**config.mk**
```make
export PLATFORM = ihp-sg13g2
export DESIGN_NAME = e203_nts_ctx_mover
export DESIGN_NICKNAME = d
export VERILOG_FILES = /design/src/rtl/e203_nts_ctx_mover_pkg.sv /design/src/rtl/e203_nts_ctx_rdpipe.sv /design/src/rtl/e203_nts_ctx_mover.sv
export SDC_FILE = /design/constraint.sdc
export NUM_CORES = 1
export LEC_CHECK = 0
export BUFFER_PORTS_ARGS = -buffer_cell sg13g2_buf_2
export CELL_PAD_IN_SITES_DETAIL_PLACEMENT = 1
export CELL_PAD_IN_SITES_GLOBAL_PLACEMENT = 2
export CORE_UTILIZATION = 17
export DETAILED_ROUTE_END_ITERATION = 10
export GPL_TIMING_DRIVEN = 0
export PLACE_DENSITY = 0.87
export REMOVE_ABC_BUFFERS = 1
export SLEW_MARGIN = 20
export SYNTH_ARGS = -nofsm -noshare
export SYNTH_HDL_FRONTEND = slang
export SYNTH_SLANG_ARGS = --single-unit
```
**constraint.sdc**
```tcl
create_clock -name clk -period 1 [get_ports clk]
set_clock_uncertainty 0.1 [all_clocks]
set_input_delay 0.1 -clock clk [delete_from_list [all_inputs] [get_ports clk]]
set_output_delay 0.1 -clock clk [all_outputs]
set_load 0.05 [all_outputs]
```
**src/rtl/e203_nts_ctx_mover_pkg.sv**
```systemverilog
// Shared constants for the NTS context mover: RAM geometry, frame size and FSM state encoding.
package e203_nts_ctx_mover_pkg;

  // Mirrors the core defines for the NTS RAM instance in the SRAM wrapper.
  localparam int NTS_RAM_AW      = 6;
  localparam int NTS_RAM_DW      = 32;
  localparam int NTS_RAM_MW      = NTS_RAM_DW / 8;
  localparam int NTS_FRAME_WORDS = 16;

  localparam logic [1:0] ST_IDLE    = 2'd0;
  localparam logic [1:0] ST_SAVE    = 2'd1;
  localparam logic [1:0] ST_RESTORE = 2'd2;
  localparam logic [1:0] ST_RDRAIN  = 2'd3;

endpackage

```
**src/rtl/e203_nts_ctx_rdpipe.sv**
```systemverilog
// Read-return stage: tracks the word in flight from NTS RAM and steers it into the register file.
module e203_nts_ctx_rdpipe
  import e203_nts_ctx_mover_pkg::*;
#(
  parameter int DW = NTS_RAM_DW
) (
  input  logic          clk_i,
  input  logic          rst_ni,
  input  logic          rd_issue_i,
  input  logic [4:0]    rd_idx_i,
  input  logic [DW-1:0] ram_dout_i,
  output logic          rf_wr_en_o,
  output logic [4:0]    rf_wr_idx_o,
  output logic [DW-1:0] rf_wr_data_o
);

  logic       rd_vld_q;
  logic [4:0] rd_idx_q;

  always_ff @(posedge clk_i or negedge rst_ni) begin
    if (!rst_ni) rd_vld_q <= 1'b0;
    else         rd_vld_q <= rd_issue_i;
  end

  // Index is only meaningful while rd_vld_q is set, so it needs no reset.
  always_ff @(posedge clk_i) begin
    if (rd_issue_i) rd_idx_q <= rd_idx_i;
  end

  assign rf_wr_en_o   = rd_vld_q;
  assign rf_wr_idx_o  = rd_vld_q ? rd_idx_q   : '0;
  assign rf_wr_data_o = rd_vld_q ? ram_dout_i : '0;

endmodule

```
**src/rtl/e203_nts_ctx_mover.sv**
```systemverilog
// Context save/restore engine: streams NREG register-file words to/from a frame in NTS RAM.
module e203_nts_ctx_mover
  import e203_nts_ctx_mover_pkg::*;
#(
  parameter int AW   = NTS_RAM_AW,
  parameter int DW   = NTS_RAM_DW,
  parameter int MW   = NTS_RAM_MW,
  parameter int NREG = NTS_FRAME_WORDS,
  parameter int BASE = 0
) (
  input  logic          clk,
  input  logic          rst_n,
  input  logic          save_req,
  input  logic          restore_req,
  input  logic          frame_sel,
  output logic          busy,
  output logic          save_done,
  output logic          restore_done,
  output logic [4:0]    rf_rd_idx,
  input  logic [DW-1:0] rf_rd_data,
  output logic          rf_wr_en,
  output logic [4:0]    rf_wr_idx,
  output logic [DW-1:0] rf_wr_data,
  output logic          nts_ram_cs,
  output logic          nts_ram_we,
  output logic [AW-1:0] nts_ram_addr,
  output logic [MW-1:0] nts_ram_wem,
  output logic [DW-1:0] nts_ram_din,
  input  logic [DW-1:0] nts_ram_dout
);

  localparam int            CW          = (NREG > 1) ? $clog2(NREG) : 1;
  localparam logic [AW-1:0] FRAME0_BASE = AW'(BASE);
  localparam logic [AW-1:0] FRAME1_BASE = AW'(BASE + NREG);
  localparam logic [CW-1:0] LAST_CNT    = CW'(NREG - 1);

  // Write-back index is 5 bits wide, which bounds the frame size.
  if (NREG < 2 || NREG > 32 || NREG > (1 << AW)) begin : g_nreg_check
    $error("e203_nts_ctx_mover: NREG must lie in 2..min(32, 2**AW)");
  end

  logic [1:0]    state_q, state_d;
  logic [CW-1:0] cnt_q, cnt_d;
  logic          frame_q, frame_d;
  logic          save_done_q, save_done_d;
  logic          restore_done_q, restore_done_d;
  logic          rd_issue;
  logic [4:0]    cnt_idx;
  logic [AW-1:0] addr_w;
  logic          last_w;

  assign cnt_idx = 5'(cnt_q);
  assign addr_w  = (frame_q ? FRAME1_BASE : FRAME0_BASE) + AW'(cnt_q);
  assign last_w  = (cnt_q == LAST_CNT);

  always_comb begin
    state_d        = state_q;
    cnt_d          = cnt_q;
    frame_d        = frame_q;
    save_done_d    = 1'b0;
    restore_done_d = 1'b0;
    rd_issue       = 1'b0;
    rf_rd_idx      = '0;
    nts_ram_cs     = 1'b0;
    nts_ram_we     = 1'b0;
    nts_ram_addr   = '0;
    nts_ram_wem    = '0;
    nts_ram_din    = '0;
    case (state_q)
      ST_IDLE: begin
        // Save has priority; a simultaneous restore request is dropped.
        if (save_req || restore_req) begin
          state_d = save_req ? ST_SAVE : ST_RESTORE;
          cnt_d   = '0;
          frame_d = frame_sel;
        end
      end
      ST_SAVE: begin
        rf_rd_idx    = cnt_idx;
        nts_ram_cs   = 1'b1;
        nts_ram_we   = 1'b1;
        nts_ram_wem  = '1;
        nts_ram_addr = addr_w;
        nts_ram_din  = rf_rd_data;
        cnt_d        = last_w ? '0 : cnt_q + CW'(1);
        if (last_w) begin
          state_d     = ST_IDLE;
          save_done_d = 1'b1;
        end
      end
      ST_RESTORE: begin
        nts_ram_cs   = 1'b1;
        nts_ram_addr = addr_w;
        rd_issue     = 1'b1;
        cnt_d        = last_w ? '0 : cnt_q + CW'(1);
        if (last_w) state_d = ST_RDRAIN;
      end
      ST_RDRAIN: begin
        // Last read returns this cycle; done is flagged in the first idle cycle.
        state_d        = ST_IDLE;
        restore_done_d = 1'b1;
      end
      default: state_d = ST_IDLE;
    endcase
  end

  always_ff @(posedge clk or negedge rst_n) begin
    if (!rst_n) begin
      state_q        <= ST_IDLE;
      cnt_q          <= '0;
      frame_q        <= 1'b0;
      save_done_q    <= 1'b0;
      restore_done_q <= 1'b0;
    end else begin
      state_q        <= state_d;
      cnt_q          <= cnt_d;
      frame_q        <= frame_d;
      save_done_q    <= save_done_d;
      restore_done_q <= restore_done_d;
    end
  end

  assign busy         = (state_q != ST_IDLE);
  assign save_done    = save_done_q;
  assign restore_done = restore_done_q;

  e203_nts_ctx_rdpipe #(.DW(DW)) u_rdpipe (
    .clk_i        (clk),
    .rst_ni       (rst_n),
    .rd_issue_i   (rd_issue),
    .rd_idx_i     (cnt_idx),
    .ram_dout_i   (nts_ram_dout),
    .rf_wr_en_o   (rf_wr_en),
    .rf_wr_idx_o  (rf_wr_idx),
    .rf_wr_data_o (rf_wr_data)
  );

endmodule

```
==> summary.txt, run 1 <==
Worst hold path cell count: 2
Synth cell types: 25
Total power draw: 7.35 mW
Hold path start: frame_sel
Vias: 1646
Final setup margin: -0.227 ns
Antenna cells: 0
Die Wd: 146 um
Drt via density: 4.78
Final instance area: 0.00509 mm2
Initial DRC count: 101
Crit Path Category: flop to primary output
Power Dens Cells: 1440 mW/mm2
Total CTS buffers: 3
Worst reg2reg path depth: 5
GR Overflow Total: 0
Final period utilization: 123%
Clk sinks: 14
Reg clk slew, reported paths: 0.05 ns
Non-filler instance count after layout: 344
Lkg Pwr: 449 nW
Syn Area/Cell: 12.8 um2
Clock power frac: 3.1%
Synth area leaders: and2_1 (34%), dfrbpq_1 (33%), a221oi_1 (4.2%)
Root Buffer: buf_4
Die height: 146 um
Die Area: 0.0212 mm2
Largest net degree at the start of global routing: 9
Sequential share of power: 16.5%
DRC violations left: 0
DRT Wirelength: 10900 um
Slew HR: 90.5%
Synthesized flop and latch total: 14
Hold Path Class: input port to flop
Worst Path Arrival: 1.03 ns
Net Sw Frac: 41.1%
Final Setup Violations: 68
Number of global-route vias before repair: 1683
Post-DP Area: 0.00347 mm2
CTS tree: built
Internal power: 4.33 mW
Max-fanout violation count: 0
Share of cells above drive strength 1: 58.1%
Failing checks: setup timing
Worst Path Required: 0.80 ns
Initial antenna violation count: 0
Antenna Violating Nets Remaining: 0
Top-area cell type share of the netlist area: 34.0%
# H-tree levels: 1
Combinational share of power: 80.4%
Final Core Density: 43.6%
Largest vdd supply drop: 14.3 mV
DP HPWL: 7950 um
Worst-Margin Slew: 0.239 ns
Status: finished with violations
Max cap viols: 0
R2R Setup Slk: 0 ns
WHS Endpoint: frame_q$_DFFE_PN0P_
CP max FO: 6
Max-slew violation count: 0
P_sw: 3.02 mW
First-pass GRT wire length: 14800 um
Gr usage total: 6.36%
Post-synthesis sequential area ratio: 32.9%
Hold Buf Count CTS: 0
Setup crit start kind: flop
Post-place setup slack: -0.596 ns
Final hold vios: 0
Syn. warnings: 1
Placed Cells: 324
FMAX: 815 MHz
Routed len/inst: 31.6 um
Tapcells: 0
RR Startpoint: state_q[1]$_DFFE_PN0P_
Core region area: 0.0117 mm2
Worst r2r dst: u_rdpipe.rd_idx_q[2]$_DFFE_PP_
Crit path time final: 1.23 ns
Port buffer count: 155
Critical path capture point type: primary output
Hold WS: 0.0126 ns
Mapped Cells: 163
Post-synth top area cell: and2_1
Pre-antenna DRT Iters: 4
Nets: 415
Ports: 159
Initial Utilization: 17.8%
Main synth FF type: dfrbpq_1
GP Congestion: 0.598
TNS Setup: -7.81 ns
RSZ-0062 raised after global routing: true
Area growth from synthesis to layout: 144%
Clock buffer depth: 2
Rows: 28
Clock Latency Late Sink: 0.18 ns
Mapped Area: 0.00208 mm2
-- final cells by class --
cell class,instances,area (um2)
clock buffer,3,43.5
fill,830,6590
inverter,7,38.1
multi-input combinational,121,1170
sequential,14,693
tie,7,50.8
timing repair buffer,192,3100
-- placed cells by master (no fill, tap or decap), types with 6 or more instances in the layout --
| cell type | n |
|---|---|
| buf_2 | 80 |
| buf_16 | 12 |
| buf_1 | 12 |
| a221oi_1 | 6 |
| buf_8 | 51 |
| and2_2 | 11 |
| o21ai_1 | 8 |
| dfrbpq_1 | 10 |
| nand2_1 | 6 |
| and2_1 | 67 |
| inv_1 | 7 |
| buf_4 | 40 |
-- power by group through the flow --
stage | clock (mW) | combinational, mW | sequential [mW]
3_5_place_dp | 0 | 3.32 | 1.20
3_3_place_gp | 0 | 3.08 | 1.29
4_1_cts | 0.233 | 5.07 | 1.20
6_report | 0.227 | 5.91 | 1.21
5_1_grt | 0.257 | 6.15 | 1.24
2_1_floorplan | 0 | 1.50 | 1.25
-- how the worst max path moves through the flow --
stage	start	endpoint	slack [ns]	cells past startpoint
5_1_grt	state_q[1]$_DFFE_PN0P_	nts_ram_addr[2]	-0.29	7
3_5_place_dp	state_q[0]$_DFFE_PN0P_	nts_ram_din[29]	-0.60	8
2_1_floorplan	state_q[1]$_DFFE_PN0P_	nts_ram_addr[0]	-2.45	3
6_report	state_q[1]$_DFFE_PN0P_	nts_ram_addr[2]	-0.23	7
3_3_place_gp	state_q[1]$_DFFE_PN0P_	nts_ram_addr[1]	-1.22	4
4_1_cts	state_q[0]$_DFFE_PN0P_	nts_ram_din[29]	-0.24	8
-- state kept, by name, summed over array words and instances (netlist names) --
signal / cells
u_rdpipe.rf_wr_en_o: 1
restore_done: 1
frame_q: 1
save_done: 1
state_q: 2
u_rdpipe.rd_idx_q: 4
cnt_q: 4
-- what timing repair did --
action | CTS | global route
endpoints found under the setup margin | 80 | 89
gates resized for setup | 164 | 43
setup buffers | 10 | 10
pin swaps | 32 | 2
hold endpoints to repair | 0 | 0
-- worst max-delay path, stage by stage, from the launching register on --
cell      delay [ns]
dfrbpq_2        0.21
buf_8           0.08
nor2b_2         0.03
buf_8           0.08
buf_16          0.07
nand2b_2        0.15
and2_2          0.14
buf_8           0.09
-- metal layers --
metal,GRT usage [%],up-vias,share of wire (%),routed length (um)
Metal1,-,877,-,-
Metal2,17.5,757,58,6290
Metal3,9.00,12,41,4500
Metal4,0,0,0.58,63
Metal5,0,-,0,0
-- Yosys cell counts, types with 2 or more instances --
| library cell | instances |
|---|---|
| nand2_1 | 6 |
| a22oi_1 | 2 |
| buf_1 | 12 |
| o21ai_1 | 8 |
| buf_2 | 3 |
| nand2b_1 | 4 |
| a21oi_1 | 2 |
| nor2_1 | 3 |
| inv_1 | 7 |
| nor2b_1 | 4 |
| dfrbpq_1 | 14 |
| and2_1 | 78 |
| buf_8 | 3 |
| a221oi_1 | 6 |
-- kinds of logic after synthesis --
logic type	after synthesis	synth area share [%]
flip-flops	14	32.9
multiplexers	1	0.871
AO/OA/AOI/OAI	18	9.58
buffers and inverters	26	11.4
other	2	0.697
AND/OR/NAND/NOR	101	43.8
XOR/XNOR	1	0.697
(Power assumes the default switching activity.)
==> run 2, diff against run 1 <==
Settings changed: CORE_UTILIZATION 17 to 18, PLACE_DENSITY 0.87 to 0.85, SYNTH_HIERARCHICAL set to 1.
==> run 2 against run 1 <==
  * The run still ends with setup timing unresolved
  * Sequential cell count rose by 1
  * Critical path depth stayed put
  * Sequential power up 5%
  * Critical path type unchanged
  * Maximum frequency rose by 1.6%
  * Synthesized area increased by 5.8%
  * Core utilization decreased by 4.0 points
  * Worst setup slack gained 0.019 ns
  * Via count decreased by 8.3%
==> summary.txt, run 2 <==
Crit path time final: 1.21 ns
Syn. warnings: 4
Clock Latency Late Sink: 0.18 ns
Mux cell area share after synthesis: 4.94%
Post-synthesis sequential area ratio: 33.3%
Mapped Cells: 150
Top-area cell type share of the netlist area: 33.3%
DRC violations left: 0
Critical path capture point type: primary output
Non-filler instance count after layout: 335
Setup crit start kind: flop
Biggest register: u_rdpipe/rd_idx_q
Post-synthesis compound-gate area fraction: 5.76%
First-pass GRT wire length: 13900 um
Reg clk slew, reported paths: 0.04 ns
Largest register FFs: 5
Max-slew violation count: 0
Initial Utilization: 18.9%
Initial DRC count: 80
Slew HR: 90.0%
Top post-synthesis cells by count: and2_1 (78), dfrbpq_1 (15), buf_1 (6), mux2_1 (6), nor2_1 (6)
Number of global-route vias before repair: 1718
RR Startpoint: state_q[1]$_DFFE_PN0P_
Mapped Area: 0.00220 mm2
Pre-antenna DRT Iters: 4
GR Overflow Total: 0
Final period utilization: 121%
Antenna Violating Nets Remaining: 0
Hold WS: 0.00688 ns
Max-fanout violation count: 0
Antenna cells: 0
Gr usage total: 6.06%
Worst-Margin Slew: 0.251 ns
Worst Path Required: 0.80 ns
DRT Wirelength: 9920 um
Hold Buf Count CTS: 0
Die height: 146 um
Top-count cell post-synth: and2_1
Multi-input logic area: 0.00113 mm2
XOR/XNOR share of the synthesized area: 0.658%
Worst reg2reg path depth: 7
CP max FO: 8
Lkg Pwr: 465 nW
Drt via density: 4.50
Total CTS buffers: 5
Simple-gate share of the synthesized area: 38.5%
Initial antenna violation count: 0
Status: finished with violations
Top flop regs: u_rdpipe/rd_idx_q: 5 flops, cnt_q: 4 flops, state_q: 2 flops
Placed Cells: 313
Worst Path Arrival: 1.01 ns
Final setup margin: -0.207 ns
Nets: 405
Synth cell types: 22
Most frequent cells in the layout: buf_2 (116), and2_1 (70), buf_8 (53)
Syn Area/Cell: 14.7 um2
# H-tree levels: 2
Crit Path Category: flop to primary output
Share of cells above drive strength 1: 60.6%
Power Dens Cells: 1400 mW/mm2
Core region area: 0.0117 mm2
Post-synth top area cell: dfrbpq_1
RSZ-0062 raised after global routing: true
GP Congestion: 0.607
Vias: 1509
Worst r2r dst: cnt_q[1]$_DFFE_PN0P_
Failing checks: setup timing
Synth area leaders: dfrbpq_1 (33%), and2_1 (32%), buf_16 (8.2%)
Die Wd: 146 um
Area growth from synthesis to layout: 110%
Most common cell after layout, fill and taps aside: buf_2
Max cap viols: 0
Rows: 28
Ports: 159
Largest vdd supply drop: 19.8 mV
Sequential Area: 742 um2
Fill cells: 853
TNS Setup: -9.27 ns
FMAX: 828 MHz
Routed len/inst: 29.6 um
Largest net degree at the start of global routing: 9
R2R Setup Slk: -0.10 ns
Root Buffer: buf_4
Final Setup Violations: 78
Tapcells: 0
Synthesized flop and latch total: 15
Clock buffer depth: 2
Clk sinks: 15
Main combinational cell family by area after synthesis: simple AND/OR/NAND/NOR gates
Die Area: 0.0212 mm2
Hold Path Class: input port to async pin
DP HPWL: 7700 um
Final hold vios: 0
Main synth FF type: dfrbpq_1
CTS tree: built
Port buffer count: 156
==> run 2: cell count changes after synthesis, moves of 2 or more <==
cell,change
buf_1,-6
nand2_1,-2
buf_16,+4
nor2b_1,-2
nor2_1,+3
a21oi_1,+3
a22oi_1,-2
inv_1,-2
mux2_1,+5
nand2b_1,-3
buf_2,-2
o21ai_1,-7
==> run 2: report_power, final <==
| group | switching [mW] | total (mW) | internal, mW |
|---|---|---|---|
| registers | 0.149 | 1.27 | 1.12 |
| logic | 2.46 | 4.87 | 2.41 |
| clock network | 0.147 | 0.334 | 0.186 |
| total | 2.76 | 6.47 | 3.71 |
==> run 2: kinds of logic (layout without fill, tap and decap cells) <==
| logic type | count (synthesis) | after routing |
|---|---|---|
| simple gates | 95 | 95 |
| buf+inv | 20 | 199 |
| flops | 15 | 15 |
| compound gates | 11 | 11 |
| mux | 6 | 6 |
| other cells | 2 | 8 |
| xor+xnor | 1 | 1 |
==> run 2: routing by layer <==
metal	wire, um	global-route usage [%]	up-vias	share of wire [%]
Metal2	4740	13.0	656	48
Metal4	16	0	0	0.16
Metal3	5170	11.4	8	52
Metal1	-	-	845	-
Metal5	0	0	-	0
==> run 2: worst max-delay path: stages, from the launching register on <==
cell and delay, ns:
dfrbpq_2 0.19, buf_8 0.08, nor2_2 0.09, buf_8 0.11, buf_16 0.07, buf_16 0.07, and2_1 0.11, buf_8 0.10
==> run 2: repair_timing <==
| item | in CTS | in global routing |
|---|---|---|
| pin swaps | 24 | 15 |
| setup endpoints to repair | 92 | 94 |
| endpoints found under the hold margin | 0 | 0 |
| resized for setup | 124 | 30 |
| setup buffers | 18 | 6 |
==> run 2: final cells by class <==
type,instances,area share (%)
multi-input combinational,113,24.5
sequential,15,16.1
inverter,5,0.746
tie,8,1.26
clock buffer,5,1.57
clock inverter,1,0.118
timing repair buffer,188,55.7
==> run 2: worst max-delay path by stage <==
stage,slack [ns],to,start
2_1_floorplan,-0.99,nts_ram_din[0],state_q[0]$_DFFE_PN0P_
3_3_place_gp,-0.45,nts_ram_din[31],state_q[0]$_DFFE_PN0P_
3_5_place_dp,-0.60,nts_ram_din[25],state_q[0]$_DFFE_PN0P_
4_1_cts,-0.19,nts_ram_din[19],state_q[1]$_DFFE_PN0P_
5_1_grt,-0.27,nts_ram_din[20],state_q[1]$_DFFE_PN0P_
6_report,-0.21,nts_ram_din[20],state_q[1]$_DFFE_PN0P_
==> run 2: through the flow <==
step / area [um2] / utilization, % / setup WS (ns) / total power [mW]
global placement: 3330 / 28.5 / -0.452 / 4.21
global route: 4620 / 39.5 / -0.265 / 6.75
detailed placement: 3450 / 29.5 / -0.598 / 4.32
CTS: 4430 / 37.9 / -0.194 / 6.13
floorplan: 1920 / - / -0.990 / 3.24
finish: 4620 / 39.5 / -0.207 / 6.47
==> run 3, diff against run 2 <==
Settings changed: CORE_UTILIZATION 18 to 19, PLACE_DENSITY 0.85 to 0.89.
Clock period 1 ns to 1.5 ns, I/O delays scaled along.
==> run 3 against run 2 <==
  * The flow now finishes without violations
  * Clock power down 37%
  * Core utilization down 7.8 points
  * Die area down 4.0%
  * First-iteration DRC count down 45%
  * Worst setup slack better by 0.33 ns
  * Sequential share of layout area up 4.4 points
  * Clock-buffer cell count unchanged
  * Highest routed layer unchanged
==> summary.txt, run 3 (synthesis gave the netlist of run 2 again) <==
Most frequent cells in the layout: buf_2 (152), and2_1 (78), buf_4 (15)
Fill cells: 885
Clock Latency Late Sink: 0.18 ns
Routed len/inst: 27.3 um
GP Congestion: 0.621
Pre-antenna DRT Iters: 3
Placed Cells: 313
Root Buffer: buf_4
Vias: 1441
GR Overflow Total: 0
Initial antenna violation count: 0
Reg clk slew, reported paths: 0.03 ns
FMAX: 724 MHz
Crit path time final: 1.38 ns
Clock power frac: 6.8%
Final Setup Violations: 0
Tapcells: 0
Critical path buffers and inverters: 5
Share of cells above drive strength 1: 53.3%
Die Wd: 143 um
Total CTS buffers: 5
Initial DRC count: 44
Sequential Area: 737 um2
Crit-path leading delay family: buffers and inverters
Clock buffer depth: 2
RSZ-0062 raised after global routing: false
Die Area: 0.0204 mm2
Worst Path Arrival: 1.13 ns
Final hold vios: 0
Most common cell after layout, fill and taps aside: buf_2
Nets: 389
CP max FO: 8
Critical path capture point type: primary output
Metal4 WL: 22 um
Max-slew violation count: 0
Drt via density: 4.52
Max-fanout violation count: 0
Max incr delay on CP: 0.24 ns
Power Dens Cells: 870 mW/mm2
Net Sw Frac: 50.9%
Slowest cell on crit path: dfrbpq_2
Max cap viols: 0
Multi-input logic area: 0.00110 mm2
P_sw: 1.59 mW
Gr usage total: 5.59%
Initial Utilization: 19.5%
Number of global-route vias before repair: 1689
Antenna cells: 0
Antenna Violating Nets Remaining: 0
Port buffer count: 156
Slew HR: 87.9%
Largest net degree at the start of global routing: 9
First-pass GRT wire length: 12300 um
Largest register FFs: 5
Crit Path Category: flop to primary output
Lkg Pwr: 475 nW
Internal power: 1.54 mW
Biggest register: u_rdpipe/rd_idx_q
Clk sinks: 15
Final setup margin: 0.118 ns
Critical-path cell list: inv_2, nor2_2, buf_4, buf_2, buf_4, and2_1, buf_2
Combinational share of power: 66.6%
Ports: 159
Setup crit start kind: flop
Worst-Margin Slew: 0.302 ns
Metal2 wire length: 3420 um
Die height: 143 um
Final period utilization: 92.1%
# H-tree levels: 2
Metal3 routed WL: 5270 um
Hold Path Class: input port to async pin
Rows: 28
Hold WS: 0.0645 ns
Largest vdd supply drop: 6.05 mV
Top flop regs: u_rdpipe/rd_idx_q: 5 flops, cnt_q: 4 flops, state_q: 2 flops
Non-filler instance count after layout: 319
Worst Path Required: 1.25 ns
Core region area: 0.0113 mm2
Sequential share of power: 26.6%
Hold Buf Count CTS: 0
DRC violations left: 0
Area growth from synthesis to layout: 63.2%
DP HPWL: 7840 um
Post-place setup slack: -0.111 ns
Final Core Density: 31.8%
CTS tree: built
Status: completed
DRT Wirelength: 8720 um
==> run 3: cell types whose count changed in the layout (fill, tap and decap cells not counted), sizes merged <==
cell,delta
buf,-16
==> run 3: path summary, 6_finish.rpt <==
path | start | to | slack, ns | cells past startpoint
max in group asynchronous | rst_n | cnt_q[0]$_DFFE_PN0P_ | 0.94 | 2
setup / recovery | state_q[0]$_DFFE_PN0P_ | nts_ram_din[8] | 0.12 | 7
hold / removal | rst_n | restore_done$_DFF_PN0_ | 0.06 | 1
setup reg to reg | state_q[1]$_DFFE_PN0P_ | u_rdpipe/rd_idx_q[4]$_DFFE_PP_ | 0.45 | 3
min in group clk | restore_req | state_q[1]$_DFFE_PN0P_ | 0.07 | 3
hold reg to reg | u_rdpipe/rd_idx_q[2]$_DFFE_PP_ | u_rdpipe/rd_idx_q[2]$_DFFE_PP_ | 0.22 | 1
==> run 3: area by class of cell <==
class	count	area share, %
multi-input combinational	113	30.6
inverter	5	0.807
tie	8	1.61
timing repair buffer	172	44.4
clock inverter	1	0.151
sequential	15	20.5
clock buffer	5	2.02
==> run 3: metrics by stage <==
| step | area, um2 | TNS [ns] | power (mW) |
|---|---|---|---|
| 2_1_floorplan | 1920 | -19.45 | 2.20 |
| 3_3_place_gp | 3330 | 0 | 2.80 |
| 3_5_place_dp | 3450 | -1.37 | 2.87 |
| 4_1_cts | 3580 | 0 | 3.14 |
| 5_1_grt | 3600 | 0 | 3.31 |
| 6_report | 3600 | 0 | 3.13 |
==> run 3: worst reg2reg max path, stage delays in order, from the launching register on <==
cell,delay (ns)
dfrbpq_1,0.18
buf_1,0.12
nor2b_1,0.31
mux2_1,0.23
==> run 3: routing by layer <==
metal   vias to the layer above  global-route usage, %  share of wire (%)
Metal2                      623                   10.3                 39
Metal3                        8                   11.8                 60
Metal4                        0                      0               0.25
Metal1                      810                      -                  -
Metal5                        -                      0                  0
==> run 3: power by group through the flow <==
stage / sequential (mW) / combinational (mW) / clock (mW)
finish: 0.834 / 2.08 / 0.212
global route: 0.856 / 2.22 / 0.240
CTS: 0.837 / 2.09 / 0.218
detailed placement: 0.839 / 2.03 / 0
global placement: 0.845 / 1.95 / 0
floorplan: 0.826 / 1.38 / 0
==> run 3: repair_timing <==
action / in CTS / in global routing
setup endpoints to repair: 18 / 20
gates cloned: 0 / 0
setup buffers: 1 / 0
pin swaps: 1 / 0
gates resized for setup: 12 / 6
